Note: the PDK is modified. The flow below ran on ASAP7 with modified .lib files, in which the cells' delays, pin capacitances and power were randomly rescaled. The results are therefore not those of the original ASAP7. The other PDK files (.lef, .gds, wire RC) are unchanged.

### src/rtl/pipe_pkg.sv
// rtl/pipe_pkg.sv - shared widths, state encoding and MEM/WB bubble values for the memory stage
package pipe_pkg;
   localparam int WORD_W = 32;
   localparam int RN_W   = 5;

   typedef enum logic {
      IDLE = 1'b0,
      BUSY = 1'b1
   } mem_state_t;

   localparam logic              BUBBLE_WREG  = 1'b0;
   localparam logic              BUBBLE_M2REG = 1'b0;
   localparam logic [WORD_W-1:0] BUBBLE_MO    = '0;
   localparam logic [WORD_W-1:0] BUBBLE_ALU   = '0;
   localparam logic [RN_W-1:0]   BUBBLE_RN    = '0;
endpackage

### src/rtl/dff1.sv
// rtl/dff1.sv - 1-bit register with asynchronous active-low clear
module dff1 (
   input  logic clock,
   input  logic resetn,
   input  logic d,
   output logic q
);
   always_ff @(posedge clock or negedge resetn) begin
      if (!resetn) q <= 1'b0;
      else         q <= d;
   end
endmodule

### src/rtl/dff32.sv
// rtl/dff32.sv - 32-bit register with asynchronous active-low clear
module dff32 (
   input  logic        clock,
   input  logic        resetn,
   input  logic [31:0] d,
   output logic [31:0] q
);
   always_ff @(posedge clock or negedge resetn) begin
      if (!resetn) q <= 32'd0;
      else         q <= d;
   end
endmodule

### src/rtl/dff5.sv
// rtl/dff5.sv - 5-bit register with asynchronous active-low clear
module dff5 (
   input  logic       clock,
   input  logic       resetn,
   input  logic [4:0] d,
   output logic [4:0] q
);
   always_ff @(posedge clock or negedge resetn) begin
      if (!resetn) q <= 5'd0;
      else         q <= d;
   end
endmodule

### src/rtl/pipe_mwreg.sv
// rtl/pipe_mwreg.sv - MEM/WB pipeline register; i_bubble loads the bubble values instead of the inputs
module pipe_mwreg
   import pipe_pkg::*;
(
   input  logic              clock,
   input  logic              resetn,
   input  logic              i_bubble,
   input  logic              i_wreg,
   input  logic              i_m2reg,
   input  logic [WORD_W-1:0] i_mo,
   input  logic [WORD_W-1:0] i_alu,
   input  logic [RN_W-1:0]   i_rn,
   output logic              o_wwreg,
   output logic              o_wm2reg,
   output logic [WORD_W-1:0] o_wmo,
   output logic [WORD_W-1:0] o_walu,
   output logic [RN_W-1:0]   o_wrn
);
   logic              w_wreg;
   logic              w_m2reg;
   logic [WORD_W-1:0] w_mo;
   logic [WORD_W-1:0] w_alu;
   logic [RN_W-1:0]   w_rn;

   assign w_wreg  = i_bubble ? BUBBLE_WREG  : i_wreg;
   assign w_m2reg = i_bubble ? BUBBLE_M2REG : i_m2reg;
   assign w_mo    = i_bubble ? BUBBLE_MO    : i_mo;
   assign w_alu   = i_bubble ? BUBBLE_ALU   : i_alu;
   assign w_rn    = i_bubble ? BUBBLE_RN    : i_rn;

   dff1  u_wreg  (.clock(clock), .resetn(resetn), .d(w_wreg),  .q(o_wwreg));
   dff1  u_m2reg (.clock(clock), .resetn(resetn), .d(w_m2reg), .q(o_wm2reg));
   dff32 u_mo    (.clock(clock), .resetn(resetn), .d(w_mo),    .q(o_wmo));
   dff32 u_alu   (.clock(clock), .resetn(resetn), .d(w_alu),   .q(o_walu));
   dff5  u_rn    (.clock(clock), .resetn(resetn), .d(w_rn),    .q(o_wrn));
endmodule

### src/rtl/pipe_mem_stage.sv
// rtl/pipe_mem_stage.sv - M stage: data-memory req/ack access, pipeline stall, MEM/WB load,
// misalignment and timeout detection
module pipe_mem_stage
   import pipe_pkg::*;
#(
   parameter int MAX_WAIT    = 15,
   parameter bit ALIGN_CHECK = 1'b1
) (
   input  logic              clock,
   input  logic              resetn,
   input  logic              mwreg,
   input  logic              mm2reg,
   input  logic              mwmem,
   input  logic [WORD_W-1:0] malu,
   input  logic [WORD_W-1:0] mb,
   input  logic [RN_W-1:0]   mrn,
   output logic              dmem_req,
   output logic              dmem_we,
   output logic [WORD_W-1:0] dmem_addr,
   output logic [WORD_W-1:0] dmem_wdata,
   input  logic [WORD_W-1:0] dmem_rdata,
   input  logic              dmem_ack,
   output logic              mem_stall,
   output logic              wwreg,
   output logic              wm2reg,
   output logic [WORD_W-1:0] wmo,
   output logic [WORD_W-1:0] walu,
   output logic [RN_W-1:0]   wrn,
   output logic              mem_err
);
   localparam logic [7:0] LP_MAX_WAIT = 8'(MAX_WAIT);

   mem_state_t        r_state;
   mem_state_t        w_state_nxt;
   logic [7:0]        r_cnt;
   logic              r_req;
   logic              r_we;
   logic [WORD_W-1:0] r_addr;
   logic [WORD_W-1:0] r_wdata;
   logic              r_err;

   logic              w_acc;
   logic              w_mis;
   logic              w_timeout;
   logic              w_stall;
   logic              w_bubble;
   logic              w_m2reg_d;
   logic [WORD_W-1:0] w_mo_d;

   assign w_acc     = mm2reg | mwmem;
   assign w_mis     = ALIGN_CHECK & w_acc & (malu[1:0] != 2'b00);
   assign w_timeout = (r_cnt == LP_MAX_WAIT);

   always_comb begin
      w_state_nxt = r_state;
      w_stall     = 1'b0;
      w_bubble    = 1'b1;
      w_m2reg_d   = mm2reg & ~mwmem;
      w_mo_d      = '0;
      case (r_state)
         IDLE: begin
            if (!w_acc) begin
               w_bubble = 1'b0;
            end else if (!w_mis) begin
               w_stall     = 1'b1;
               w_state_nxt = BUSY;
            end
         end
         BUSY: begin
            if (dmem_ack) begin
               w_bubble    = 1'b0;
               w_mo_d      = mwmem ? '0 : dmem_rdata;
               w_state_nxt = IDLE;
            end else if (w_timeout) begin
               w_state_nxt = IDLE;
            end else begin
               w_stall = 1'b1;
            end
         end
         default: w_state_nxt = IDLE;
      endcase
   end

   // Address/data/we are captured only on IDLE->BUSY and held through the access.
   always_ff @(posedge clock or negedge resetn) begin
      if (!resetn) begin
         r_state <= IDLE;
         r_cnt   <= 8'd0;
         r_req   <= 1'b0;
         r_we    <= 1'b0;
         r_addr  <= '0;
         r_wdata <= '0;
         r_err   <= 1'b0;
      end else begin
         r_state <= w_state_nxt;
         case (r_state)
            IDLE: begin
               if (w_acc && w_mis) begin
                  r_err <= 1'b1;
               end else if (w_acc) begin
                  r_addr  <= malu;
                  r_wdata <= mb;
                  r_we    <= mwmem;
                  r_req   <= 1'b1;
                  r_cnt   <= 8'd0;
               end
            end
            BUSY: begin
               if (dmem_ack) begin
                  r_req <= 1'b0;
               end else if (w_timeout) begin
                  r_req <= 1'b0;
                  r_err <= 1'b1;
               end else begin
                  r_cnt <= r_cnt + 8'd1;
               end
            end
            default: r_req <= 1'b0;
         endcase
      end
   end

   pipe_mwreg u_mwreg (
      .clock    (clock),
      .resetn   (resetn),
      .i_bubble (w_bubble),
      .i_wreg   (mwreg),
      .i_m2reg  (w_m2reg_d),
      .i_mo     (w_mo_d),
      .i_alu    (malu),
      .i_rn     (mrn),
      .o_wwreg  (wwreg),
      .o_wm2reg (wm2reg),
      .o_wmo    (wmo),
      .o_walu   (walu),
      .o_wrn    (wrn)
   );

   assign dmem_req   = r_req;
   assign dmem_we    = r_we;
   assign dmem_addr  = r_addr;
   assign dmem_wdata = r_wdata;
   assign mem_stall  = w_stall;
   assign mem_err    = r_err;
endmodule

### config.mk
export PLATFORM = asap7
export DESIGN_NAME = pipe_mem_stage
export DESIGN_NICKNAME = d
export VERILOG_FILES = /design/src/rtl/pipe_pkg.sv /design/src/rtl/dff1.sv /design/src/rtl/dff32.sv /design/src/rtl/dff5.sv /design/src/rtl/pipe_mwreg.sv /design/src/rtl/pipe_mem_stage.sv
export SDC_FILE = /design/constraint.sdc
export NUM_CORES = 1
export LEC_CHECK = 0
export BUFFER_PORTS_ARGS = -buffer_cell BUFx4_ASAP7_75t_R
export CAP_MARGIN = 30
export CORE_MARGIN = 2
export CORE_UTILIZATION = 41
export CORNER = TC
export DETAILED_ROUTE_END_ITERATION = 10
export PLACE_DENSITY = 0.74
export SYNTH_ARGS = -nofsm -noshare
export SYNTH_HDL_FRONTEND = slang
export SYNTH_SLANG_ARGS = --single-unit
export TC_NLDM_LIB_FILES = /design/modified/asap7sc7p5t_AO_RVT_TT_nldm_211120.lib /design/modified/asap7sc7p5t_INVBUF_RVT_TT_nldm_220122.lib /design/modified/asap7sc7p5t_OA_RVT_TT_nldm_211120.lib /design/modified/asap7sc7p5t_SIMPLE_RVT_TT_nldm_211120.lib /design/modified/asap7sc7p5t_SEQ_RVT_TT_nldm_220123.lib
### constraint.sdc
# times in ps, capacitances in fF
create_clock -name clock -period 255 [get_ports clock]
set_input_delay 25.5 -clock clock [delete_from_list [all_inputs] [get_ports clock]]
set_output_delay 25.5 -clock clock [all_outputs]
set_load 2 [all_outputs]
### asap7_excerpts/config.mk
# Excerpt of asap7/config.mk
# The design's config.mk overrides what is set with ?=.
export DONT_USE_CELLS          = *x1p*_ASAP7* *xp*_ASAP7*
export DONT_USE_CELLS          += SDF* ICG*
export IO_PLACER_H             ?= M4
export IO_PLACER_V             ?= M5
export MIN_ROUTING_LAYER       ?= M2
export MIN_CLK_ROUTING_LAYER   ?= M4
export MAX_ROUTING_LAYER       ?= M7
### asap7_excerpts/tech.lef
# Excerpt of asap7/lef/asap7_tech_1x_201209.lef
LAYER M1
  TYPE ROUTING ;
  DIRECTION VERTICAL ;
  PITCH 0.036 ;
  WIDTH 0.018 ;
END M1
LAYER M2
  TYPE ROUTING ;
  DIRECTION HORIZONTAL ;
  WIDTH 0.018 ;
  PITCH 0.045 0.036 ;
END M2
LAYER M3
  TYPE ROUTING ;
  DIRECTION VERTICAL ;
  PITCH 0.036 ;
  WIDTH 0.018 ;
END M3
LAYER M4
  TYPE ROUTING ;
  DIRECTION HORIZONTAL ;
  PITCH 0.048 ;
  WIDTH 0.024 ;
END M4
LAYER M5
  TYPE ROUTING ;
  DIRECTION VERTICAL ;
  PITCH 0.048 ;
  WIDTH 0.024 ;
END M5
LAYER M6
  TYPE ROUTING ;
  DIRECTION HORIZONTAL ;
  PITCH 0.064 ;
  WIDTH 0.032 ;
END M6
LAYER M7
  TYPE ROUTING ;
  DIRECTION VERTICAL ;
  PITCH 0.064 ;
  WIDTH 0.032 ;
  TYPE ROUTING ;
  DIRECTION VERTICAL ;
END M7
# Excerpt of asap7/lef/asap7sc7p5t_28_R_1x_220121a.lef
SITE asap7sc7p5t
  CLASS CORE ;
  SIZE 0.054 BY 0.270 ;
END asap7sc7p5t
### asap7_excerpts/setRC.tcl
# Excerpt of asap7/setRC.tcl
# Resistance in kohm and capacitance in fF, per um of wire. Final timing uses extracted values instead.
set_layer_rc -layer M2 -resistance 4.62311E-02 -capacitance 1.84542E-01
set_layer_rc -layer M3 -resistance 3.63251E-02 -capacitance 1.53955E-01
set_layer_rc -layer M4 -resistance 2.03083E-02 -capacitance 1.89434E-01
set_layer_rc -layer M5 -resistance 1.93005E-02 -capacitance 1.71593E-01
set_layer_rc -layer M6 -resistance 1.18619E-02 -capacitance 1.76146E-01
set_layer_rc -layer M7 -resistance 1.25311E-02 -capacitance 1.47030E-01
set_wire_rc -signal -resistance 3.23151E-02 -capacitance 1.73323E-01
set_wire_rc -clock -resistance 5.13971E-02 -capacitance 1.44549E-01
### asap7_excerpts/modified/cells.lib
/* modified .lib (not the original values) */
/* An excerpt, not the whole library; the values are the modified ones that the flow read. It holds,
   for a selection of cell families, the type with the most total area after synthesis. It also
   covers part of the worst setup path after synthesis. Some of that path's arcs have their delay
   table, with only the index points near the path's slews and loads. Of an arc's conditions, only
   those that set its delay on the path are kept. The other tables are samples, cut to their first
   index points. Units and nominal conditions, the same in each file, are given once. Other cells,
   attributes and tables are omitted. */
/* /design/modified/asap7sc7p5t_AO_RVT_TT_nldm_211120.lib (modified) */
library (asap7sc7p5t_AO_RVT_TT_nldm_211120) {
  delay_model : table_lookup;
  capacitive_load_unit (1,ff);
  leakage_power_unit : "1pW";
  time_unit : "1ps";
  voltage_unit : "1V";
  nom_voltage : 0.7;
  lu_table_template (delay_template_7x7_x1) {
    variable_1 : input_net_transition;
    variable_2 : total_output_net_capacitance;
  }
  cell (AO21x1_ASAP7_75t_R) {
    area : 0.08748;
    leakage_power () {
      value : 121.333;
    }
    pin (Y) {
      direction : output;
      function : "(A1 * A2) + (B)";
      timing () {
        related_pin : "A1";
        timing_sense : positive_unate;
        timing_type : combinational;
        cell_rise (delay_template_7x7_x1) {
          index_1 ("5, 10");
          index_2 ("0.72, 1.44");
          values ( \
            "16.4919, 19.7289", \
            "17.5878, 20.8231" \
          );
        }
      }
    }
    pin (A1) {
      direction : input;
      capacitance : 0.533784;
    }
    pin (A2) {
      direction : input;
      capacitance : 0.547219;
    }
    pin (B) {
      direction : input;
      capacitance : 0.547908;
    }
  }
}
/* /design/modified/asap7sc7p5t_INVBUF_RVT_TT_nldm_220122.lib (modified) */
library (asap7sc7p5t_INVBUF_RVT_TT_nldm_211120) {
  lu_table_template (delay_template_7x7_x1) {
    variable_1 : input_net_transition;
    variable_2 : total_output_net_capacitance;
  }
  power_lut_template (power_template_7x7_x1) {
    variable_1 : input_transition_time;
    variable_2 : total_output_net_capacitance;
  }
  cell (BUFx6f_ASAP7_75t_R) {
    area : 0.1458;
    leakage_power () {
      value : 233.285;
    }
    pin (Y) {
      direction : output;
      function : "A";
      timing () {
        related_pin : "A";
        timing_sense : positive_unate;
        timing_type : combinational;
        cell_rise (delay_template_7x7_x1) {
          index_1 ("5, 10, 20, 40");
          index_2 ("2.88, 5.76");
          values ( \
            "18.8018, 21.9013", \
            "21.0175, 24.1106", \
            "25.2486, 28.3292", \
            "31.6292, 34.8041" \
          );
        }
        cell_fall (delay_template_7x7_x1) {
          index_1 ("10, 20, 40");
          index_2 ("2.88, 5.76, 11.52");
          values ( \
            "22.6378, 25.5183, 30.3406", \
            "27.2133, 30.053, 34.8758", \
            "34.9103, 37.8909, 42.8813" \
          );
        }
      }
    }
    pin (A) {
      direction : input;
      capacitance : 0.950267;
    }
  }
  cell (INVx1_ASAP7_75t_R) {
    area : 0.04374;
    leakage_power () {
      value : 53.7167;
    }
    pin (Y) {
      direction : output;
      function : "!A";
      timing () {
        related_pin : "A";
        timing_sense : negative_unate;
        timing_type : combinational;
        cell_rise (delay_template_7x7_x1) {
          index_1 ("5, 10, 20");
          index_2 ("0.72, 1.44, 2.88");
          values ( \
            "7.18344, 10.2349, 16.1985", \
            "9.04733, 12.0805, 18.0054", \
            "12.0569, 15.8793, 22.0112" \
          );
        }
      }
      internal_power () {
        related_pin : "A";
        rise_power (power_template_7x7_x1) {
          index_1 ("5, 10, 20");
          index_2 ("0.72, 1.44, 2.88");
          values ( \
            "0.184796, 0.189631, 0.192897", \
            "0.17668, 0.181242, 0.182639", \
            "0.173835, 0.176718, 0.18245" \
          );
        }
      }
    }
    pin (A) {
      direction : input;
      capacitance : 0.545537;
    }
  }
}
/* /design/modified/asap7sc7p5t_OA_RVT_TT_nldm_211120.lib (modified) */
library (asap7sc7p5t_OA_RVT_TT_nldm_211120) {
  lu_table_template (delay_template_7x7_x1) {
    variable_1 : input_net_transition;
    variable_2 : total_output_net_capacitance;
  }
  cell (OA211x2_ASAP7_75t_R) {
    area : 0.11664;
    pin (Y) {
      direction : output;
      function : "(A1 * B * C) + (A2 * B * C)";
      timing () {
        related_pin : "B";
        timing_sense : positive_unate;
        timing_type : combinational;
        when : "(A1 * !A2 * C)";
        cell_rise (delay_template_7x7_x1) {
          index_1 ("10, 20, 40");
          index_2 ("1.44, 2.88, 5.76");
          values ( \
            "29.0044, 33.2706, 40.4007", \
            "31.4679, 35.7321, 42.8552", \
            "36.3335, 40.5191, 47.6827" \
          );
        }
      }
    }
    pin (A1) {
      direction : input;
      capacitance : 0.414878;
    }
    pin (A2) {
      direction : input;
      capacitance : 0.439372;
    }
    pin (B) {
      direction : input;
      capacitance : 0.33474;
    }
    pin (C) {
      direction : input;
      capacitance : 0.343786;
    }
  }
  cell (OA21x2_ASAP7_75t_R) {
    area : 0.10206;
    leakage_power () {
      value : 138.701;
    }
    pin (Y) {
      direction : output;
      function : "(A1 * B) + (A2 * B)";
    }
    pin (A1) {
      direction : input;
      capacitance : 0.471481;
    }
    pin (A2) {
      direction : input;
      capacitance : 0.497157;
    }
    pin (B) {
      direction : input;
      capacitance : 0.486756;
    }
  }
}
/* /design/modified/asap7sc7p5t_SIMPLE_RVT_TT_nldm_211120.lib (modified) */
library (asap7sc7p5t_SIMPLE_RVT_TT_nldm_211120) {
  lu_table_template (delay_template_7x7_x1) {
    variable_1 : input_net_transition;
    variable_2 : total_output_net_capacitance;
  }
  power_lut_template (power_template_7x7_x1) {
    variable_1 : input_transition_time;
    variable_2 : total_output_net_capacitance;
  }
  cell (AND2x2_ASAP7_75t_R) {
    area : 0.08748;
    leakage_power () {
      value : 71.8973;
    }
    pin (Y) {
      direction : output;
      function : "(A * B)";
      timing () {
        related_pin : "A";
        timing_sense : positive_unate;
        timing_type : combinational;
        cell_rise (delay_template_7x7_x1) {
          index_1 ("5, 10, 20");
          index_2 ("1.44, 2.88");
          values ( \
            "23.5459, 27.8878", \
            "25.0136, 29.3424", \
            "27.811, 32.1323" \
          );
        }
      }
      internal_power () {
        related_pin : "B";
        rise_power (power_template_7x7_x1) {
          index_1 ("5, 10, 20");
          index_2 ("1.44, 2.88");
          values ( \
            "0.187354, 0.195836", \
            "0.183735, 0.192124", \
            "0.177217, 0.182085" \
          );
        }
      }
    }
    pin (A) {
      direction : input;
      capacitance : 0.512326;
    }
    pin (B) {
      direction : input;
      capacitance : 0.557901;
    }
  }
  cell (NAND2x1_ASAP7_75t_R) {
    area : 0.08748;
    leakage_power () {
      value : 56.566;
    }
    pin (Y) {
      direction : output;
      function : "(!A) + (!B)";
      timing () {
        related_pin : "B";
        timing_sense : negative_unate;
        timing_type : combinational;
        cell_rise (delay_template_7x7_x1) {
          index_1 ("10, 20");
          index_2 ("0.72, 1.44, 2.88");
          values ( \
            "10.4669, 13.5637, 19.6136", \
            "13.7077, 17.2833, 23.331" \
          );
        }
      }
    }
    pin (A) {
      direction : input;
      capacitance : 0.990183;
    }
    pin (B) {
      direction : input;
      capacitance : 0.990331;
    }
  }
  cell (NOR2x1_ASAP7_75t_R) {
    area : 0.08748;
    leakage_power () {
      value : 45.9552;
    }
    pin (Y) {
      direction : output;
      function : "(!A * !B)";
      timing () {
        related_pin : "A";
        timing_sense : negative_unate;
        timing_type : combinational;
        cell_rise (delay_template_7x7_x1) {
          index_1 ("5, 10, 20");
          index_2 ("0.72, 1.44");
          values ( \
            "6.64724, 8.65669", \
            "7.72415, 9.74946", \
            "9.43397, 11.6876" \
          );
        }
      }
    }
    pin (A) {
      direction : input;
      capacitance : 0.86117;
    }
    pin (B) {
      direction : input;
      capacitance : 0.874775;
    }
  }
  cell (OR2x2_ASAP7_75t_R) {
    area : 0.08748;
    pin (Y) {
      direction : output;
      function : "(A) + (B)";
      timing () {
        related_pin : "B";
        timing_sense : positive_unate;
        timing_type : combinational;
        cell_fall (delay_template_7x7_x1) {
          index_1 ("5, 10, 20");
          index_2 ("1.44, 2.88, 5.76");
          values ( \
            "24.7868, 28.5363, 34.7181", \
            "26.2676, 29.9995, 36.2064", \
            "29.7807, 33.5132, 39.7254" \
          );
        }
      }
    }
    pin (A) {
      direction : input;
      capacitance : 0.456045;
    }
    pin (B) {
      direction : input;
      capacitance : 0.468688;
    }
  }
  cell (OR3x1_ASAP7_75t_R) {
    area : 0.08748;
    leakage_power () {
      value : 51.369;
    }
    pin (Y) {
      direction : output;
      function : "(A) + (B) + (C)";
      timing () {
        related_pin : "A";
        timing_sense : positive_unate;
        timing_type : combinational;
        cell_fall (delay_template_7x7_x1) {
          index_1 ("5, 10, 20");
          index_2 ("1.44, 2.88");
          values ( \
            "31.981, 38.4555", \
            "33.1156, 39.5695", \
            "36.2348, 42.6808" \
          );
        }
      }
    }
    pin (A) {
      direction : input;
      capacitance : 0.532358;
    }
    pin (B) {
      direction : input;
      capacitance : 0.497756;
    }
    pin (C) {
      direction : input;
      capacitance : 0.498013;
    }
  }
  cell (TIEHIx1_ASAP7_75t_R) {
    area : 0.04374;
    leakage_power () {
      value : 0.89437;
    }
    pin (H) {
      direction : output;
      function : "1";
    }
  }
}
/* /design/modified/asap7sc7p5t_SEQ_RVT_TT_nldm_220123.lib (modified) */
library (asap7sc7p5t_SEQ_RVT_TT_nldm_220123) {
  lu_table_template (delay_template_7x7) {
    variable_1 : input_net_transition;
    variable_2 : total_output_net_capacitance;
  }
  power_lut_template (passive_power_template_7x1) {
    variable_1 : input_transition_time;
  }
  cell (DFFASRHQNx1_ASAP7_75t_R) {
    area : 0.37908;
    leakage_power () {
      value : 176.019;
    }
    pin (QN) {
      direction : output;
      function : "IQN";
      timing () {
        related_pin : "CLK";
        timing_sense : non_unate;
        timing_type : rising_edge;
        cell_fall (delay_template_7x7) {
          index_1 ("5, 10, 20");
          index_2 ("0.72, 1.44");
          values ( \
            "68.0112, 75.5729", \
            "70.2361, 77.8153", \
            "74.6008, 82.182" \
          );
        }
      }
    }
    pin (CLK) {
      direction : input;
      capacitance : 0.50456;
      internal_power () {
        when : "(!D * !RESETN * !SETN * !QN)";
        rise_power (passive_power_template_7x1) {
          index_1 ("5, 10, 20");
          values ( \
            "0.226962, 0.224492, 0.220344" \
          );
        }
      }
    }
    pin (D) {
      direction : input;
      capacitance : 0.61223;
    }
    pin (RESETN) {
      direction : input;
      capacitance : 0.806371;
    }
    pin (SETN) {
      direction : input;
      capacitance : 1.1766;
    }
    ff (IQN,IQNN) {
      clear : "!SETN";
      clocked_on : "CLK";
      next_state : "!D";
      preset : "!RESETN";
    }
  }
}
The following results are with the modified .lib, not the original.
=== After elaboration in Yosys (flattened, before gate mapping) ===
Index checks and enable logic that the tools add are counted.

* Bits of input ports: 107
* Logic and storage cells: 63
* Register bits after elaboration: 147

* Eq/ne operators: 8
* Reduce and logical (&&, ||, !) cells: 6
* $add $sub $neg: 1
* Bitwise logic cells: 6
* Mux-type cells: 30

{| class="wikitable"
|+ Operators with widths
! cell !! count
|-
| $mux 32 || 5
|-
| $mux 8 || 4
|-
| $pmux 8 s2 || 1
|-
| $mux 1 || 15
|-
| $ne 2x2->1 const B || 5
|-
| $reduce_and 3->1 || 3
|-
| $add 8x1->8 const B || 1
|-
| $eq 8x4->1 const B || 1
|-
| $pmux 1 s2 || 4
|-
| $mux 5 || 1
|-
| $reduce_and 4->1 || 1
|-
| $ne 3x2->1 const B || 1
|-
| $not 1->1 || 3
|-
| $and 1x1->1 || 2
|-
| $ne 2x1->1 const B || 1
|-
| $reduce_bool 2->1 || 1
|-
| $logic_and 1x1->1 || 1
|-
| $or 1x1->1 || 1
|}

=== Logic depth before layout (Yosys ltp) ===
* Depth after elaboration: 5
* Mapped depth: 7

=== Modules after synthesis ===
A second synthesis with hierarchy kept.

* Cell total of the unflattened synthesis: 624
* Area, all modules: 94.960 um2

{| class="wikitable"
|+ By module, submodules not included
! module !! times used !! sequential area each (um2) !! cells each !! area an instance (um2)
|-
| pipe_mem_stage || 1 || 28.810 || 398 || 54.690
|-
| dff32 || 2 || 12.131 || 65 || 14.507
|-
| pipe_mwreg || 1 || 0.000 || 79 || 7.961
|-
| dff5 || 1 || 1.895 || 11 || 2.304
|-
| dff1 || 2 || 0.379 || 3 || 0.496
|}

=== Worst setup path before layout ===
No wires, ideal clock.

* Kind: reg-to-reg
* From: register r_state
* To: register r_cnt[4]
* Cell stages (with the launch flop): 8
* Arrival: 251.1 ps
* Data required time: 230.9 ps
* Library setup time: 24.1 ps
* Period minus slack after synthesis: 275.2 ps
* Setup slack: -20.2 ps
* Path through: DFFASRHQNx1 BUFx6f OR2x2 BUFx6f OR3x1 NAND2x1 OA211x2 BUFx6f

* Word-level cells in the longest chain between the ends: 3

{| class="wikitable"
|+ Ends and longest elaborated chain
! item !! line !! RTL
|-
| start: declaration || pipe_mem_stage.sv:33 || <nowiki>mem_state_t r_state;</nowiki>
|-
| start signal: assignment || pipe_mem_stage.sv:95 || <nowiki>r_state <= w_state_nxt;</nowiki>
|-
| $not 1->1 (no line) || - ||
|-
| $ne 2x2->1 (no line) || - ||
|-
| $reduce_and 4->1 (no line) || - ||
|-
| end signal: assignment || pipe_mem_stage.sv:115 || <nowiki>r_cnt <= r_cnt + 8'd1;</nowiki>
|-
| end: declaration || pipe_mem_stage.sv:35 || <nowiki>logic [7:0] r_cnt;</nowiki>
|}

Several ways; a longest one is shown, not always the timed one.
A chain may end at the register's enable or synchronous reset.

=== Worst setup path in the final report ===
* From: register r_cnt[0]
* To: output mem_stall

* Word-level cells in the longest chain between the ends: 4

{| class="wikitable"
|+ Ends and longest elaborated chain
! item !! line !! RTL
|-
| $eq 8x4->1 || pipe_mem_stage.sv:52 || <nowiki>assign w_timeout = (r_cnt == LP_MAX_WAIT);</nowiki>
|-
| $mux 1 || pipe_mem_stage.sv:74 || <nowiki>end else if (w_timeout) begin</nowiki>
|-
| $mux 1 || pipe_mem_stage.sv:70 || <nowiki>if (dmem_ack) begin</nowiki>
|-
| $pmux 1 s2 || pipe_mem_stage.sv:60 || <nowiki>case (r_state)</nowiki>
|-
| end: declaration || pipe_mem_stage.sv:23 || <nowiki>output logic mem_stall,</nowiki>
|}

Every way passes these cells.

=== Cells and area after synthesis, for the excerpt's cell types ===
{| class="wikitable"
|+ Instances and area
! cell !! count !! area (um2)
|-
| DFFASRHQNx1 || 147 || 55.725
|-
| INVx1 || 147 || 6.430
|-
| AND2x2 || 73 || 6.386
|-
| AO21x1 || 61 || 5.336
|-
| BUFx6f || 10 || 1.458
|-
| OA21x2 || 7 || 0.714
|-
| NOR2x1 || 5 || 0.437
|-
| OR3x1 || 4 || 0.350
|-
| NAND2x1 || 2 || 0.175
|-
| OR2x2 || 2 || 0.175
|-
| OA211x2 || 1 || 0.117
|-
| TIEHIx1 || 1 || 0.044
|-
| types not in the excerpt (20) || 113 || 10.760
|-
| all cells || 573 || 88.107
|}

=== Slew, load and delay along the worst setup path after synthesis ===
No wires, ideal clock.

* Kind: reg-to-reg
* Clock arrival at the launching flip-flop: 0.0 ps

{| class="wikitable"
|+ Arcs
! cell !! pins !! transitions !! input transition (ps) !! fanout !! output load (fF) !! cell delay (ps) !! output arrival (ps)
|-
| DFFASRHQNx1 || CLK to QN || rise to fall || 0.0 || 1 || 0.95 || 68.2 || 68.2
|-
| BUFx6f || A to Y || fall to fall || 30.3 || 9 || 5.68 || 34.0 || 102.2
|-
| OR2x2 || B to Y || fall to fall || 15.1 || 1 || 0.95 || 26.8 || 129.0
|-
| BUFx6f || A to Y || fall to fall || 10.4 || 9 || 6.04 || 26.0 || 154.9
|-
| OR3x1 || A to Y || fall to fall || 14.8 || 2 || 1.56 || 35.2 || 190.1
|-
| NAND2x1 || B to Y || fall to rise || 19.2 || 1 || 0.33 || 11.6 || 201.7
|-
| OA211x2 || B to Y || rise to rise || 18.9 || 1 || 0.95 || 29.7 || 231.4
|-
| BUFx6f || A to Y || rise to rise || 12.7 || 1 || 0.61 || 19.7 || 251.1
|}

* Arrival: 251.1 ps
* Data required time: 230.9 ps
* Setup slack: -20.2 ps

The following results are with the modified .lib, not the original.
==> impl_metrics.csv <==
group,metric,value,unit
outcome,status,"complete, but fails checks",
outcome,violations,"negative setup slack",
final_layout,diodes,0,
final_layout,num-fill-cells,739,
die,core_area,209,sq um
grt,grt_pass1_wl,4410,um
grt,grt_use_m4,3.14,%
grt,overflow,0,
synthesis,synth-seq-area-share,63.2,%
routing,drt_iter0_drc,150,
die,die_height,18.7,um
synthesis,synth.top_cell.area_share,63.2,%
clocking,clock_latency,102,ps
clocking,numCtsBuffers,17,
timing,worst_slew_pin_slew,238,ps
die,die-area,348,sq um
final_layout,final_area,168,sq um
job,max_cap_viol_count,0,
synthesis,netlist_top_cells_area,"DFFASRHQNx1, INVx1, AND2x2, AND3x1, AO21x1",
routing,wl_per_cell,2.19,um
die,num_rows,53,
critical_path,endpoint_kind,"primary output",
timing,hold_violations,0,
synthesis,yosysTopAreaCell,"DFFASRHQNx1",
synthesis,netlist_instances,573,
synthesis,synth_seq_cells,147,
min_path,hold_start,"malu[1]",
critical_path,crit_path_max_fanout,4,
routing,routed_wl,3310,um
timing,rsz0062_at_grt,"true",
routing,vias_per_cell,5.89,
critical_path,critPathKind,"flip-flop to primary output",
critical_path,rr_worst_depth,5,
grt,grt_max_degree,37,
grt,grt_pass1_vias,8147,
clocking,cts_tree,"built",
synthesis,synthArstFlopShare,100,%
critical_path,cp.required,230,ps
grt,use_m3,23.4,%
critical_path,reg2reg_slack,-32,ps
routing,via_count,8889,
place,globalplace.congestion,0.549,
timing,skew,6.65,ps
power_and_ir_drop,max-vdd-ir-drop,0.00606,V
min_path,hp-class,"input port to flip-flop",
timing,worst_slack,-81.8,ps
power_and_ir_drop,power_density,13800,nW/um^2
critical_path,critical_path.startpoint,"r_cnt[0]$_DFFE_PN0P_",
clocking,clockRootBuffer,"BUFx4",
synthesis,syn_area,88.1,sq um
timing,setup_violations,112,
timing,fmax,2970,MHz
routing,dr.pass1.iters,6,
power_and_ir_drop,p_leak,91.9,nW
final_layout,synthToLayoutAreaGrowth,90.8,%
timing,min_period,337,ps
timing,fin_crit_sh,132,%
final_layout,num-nets-final,1499,
grt,track_usage,10.2,%
clocking,clock-sinks,147,
final_layout,drive_above_1_share,58.0,%
timing,setup_tns,-2365,ps
clocking,cts.clk_slew.worst_paths,21,ps
grt,grt_use_m2,18.1,%
synthesis,synth_flop_cell,"DFFASRHQNx1",
die,io_pins,246,
synthesis,syn_avg_cell_area,0.154,sq um
timing,drv_slew,0,
die,start_util,42.2,%
critical_path,r2r_end,"dmem_addr[28]$_DFFE_PN0P_",
die,die_w,18.7,um
min_path,holdPathStages,4,
synthesis,yosys_warnings,1,
critical_path,crit_end,"mem_stall",
critical_path,start_kind,"flip-flop",
timing,maxSlewHeadroom,25.7,%
place,port_buffers,245,
grt,grt_busiest_layer,"M3",
place,placed_area,123,sq um
routing,ant_nets,0,
synthesis,synthTopCellsByCount,"DFFASRHQNx1, INVx1, AND2x2",
place,hpwl,1850,um
clocking,cts_buffer_depth,2,
clocking,htreeDepth,4,
critical_path,rr_startpoint,"r_state$_DFF_PN0_",
routing,drc,0,
synthesis,ys_types,32,
critical_path,crit_arrival,311,ps
[cells by family (layout without fill, tap and decap cells)]
kind of cell | Yosys count | count (layout) | share of synthesized area, %
buffers and inverters | 182 | 864 | 11.2
DFF | 147 | 147 | 63.2
other | 1 | 147 | 0.0496
AOI/OAI and AO/OA | 85 | 85 | 9.37
and+or+nand+nor | 158 | 161 | 16.1
[registers in the layout, summed over array words and instances (netlist names)]
register / count
u_mwreg.u_mo.q: 32
r_cnt: 8
dmem_req: 1
r_state: 1
u_mwreg.u_alu.q: 32
dmem_wdata: 32
u_mwreg.u_m2reg.q: 1
u_mwreg.u_rn.q: 5
u_mwreg.u_wreg.q: 1
mem_err: 1
dmem_we: 1
dmem_addr: 32
[final cells by class]
class	instances	area, sq um	area share [%]
Timing Repair Buffer	685	66.2	39.3
Multi-Input combinational cell	246	25.3	15.1
Clock buffer	17	3.37	2.00
Inverter	148	6.56	3.90
Sequential cell	147	55.7	33.1
Tap cell	106	3.09	1.84
Clock inverter	14	1.49	0.884
Tie cell	147	6.43	3.82
[what timing repair did]
| item | CTS | global route |
|---|---|---|
| gates cloned | 6 | 2 |
| gates resized for setup | 121 | 169 |
| endpoints found under the setup margin | 203 | 275 |
| pin swaps | 45 | 6 |
| setup buffers | 76 | 39 |
| hold buffers | 238 | 47 |
| hold endpoints to repair | 251 | 47 |
[worst min path at each step]
stage	endpoint	slack, ps
floorplan	dmem_addr[0]$_DFFE_PN0P_	-2
global placement	u_mwreg.u_mo.q[1]$_DFF_PN0_	44
detailed placement	u_mwreg.u_mo.q[18]$_DFF_PN0_	44
CTS	mem_err$_DFFE_PN0P_	-32
global route	u_mwreg.u_alu.q[1]$_DFF_PN0_	0.4
finish	u_mwreg.u_alu.q[1]$_DFF_PN0_	5
[metal layers]
metal,wire (um),share of wire (%),up-vias
M2,890,27,4748
M6,0,0,0
M7,0,0,-
M4,370,11,194
M1,-,-,3218
M5,230,7.0,0
M3,1820,55,729
[layout by cell type (no fill, tap or decap), drive strengths merged]
cell type and count:
OR3 4, AND4 1, OR4 3, NOR3 2, DFFASRHQN 147, AND3 66, AO22 1, NOR2 5
OA211 1, AOI22 1, CKINVDC 1, AND2 74, AOI21 1, BUF 702, AO221 2, AOI221 1
AO21 67, OR5 1, OA21 7, AO31 1, NAND2 3, OAI21 3, OR2 2, INV 161
TIEHI 147
[through the flow]
stage	util [%]	hold slack (ps)	total power (W)	setup WS [ps]	cells
2_1_floorplan	-	-2.01	0.000864	-20.2	719
3_3_place_gp	59.2	43.7	0.00117	-4.21	1073
3_5_place_dp	59.2	43.8	0.00117	-10.1	1073
4_1_cts	75.3	-31.7	0.00215	-87.2	1423
5_1_grt	80.6	0.422	0.00238	-95.2	1510
6_report	80.6	5.26	0.00232	-81.8	1510
[where the power goes]
| part | internal (W) | leakage [nW] | switching [W] | total [W] |
|---|---|---|---|---|
| combinational | 0.000720 | 73.2 | 0.000338 | 0.00106 |
| sequential | 0.000515 | 14.2 | 0.0000287 | 0.000544 |
| clock | 0.000428 | 4.47 | 0.000292 | 0.000720 |
| total | 0.00166 | 91.9 | 0.000659 | 0.00232 |
[worst max-delay path, cell delays in order, from the launching register on]
cell,delay (ps)
DFFASRHQNx1,80
BUFx3,37
NOR3x1,13
AO31x2,24
AND2x4,26
INVx4,8
BUFx6f,21
Note: power is estimated with default switching activity, not from simulation.
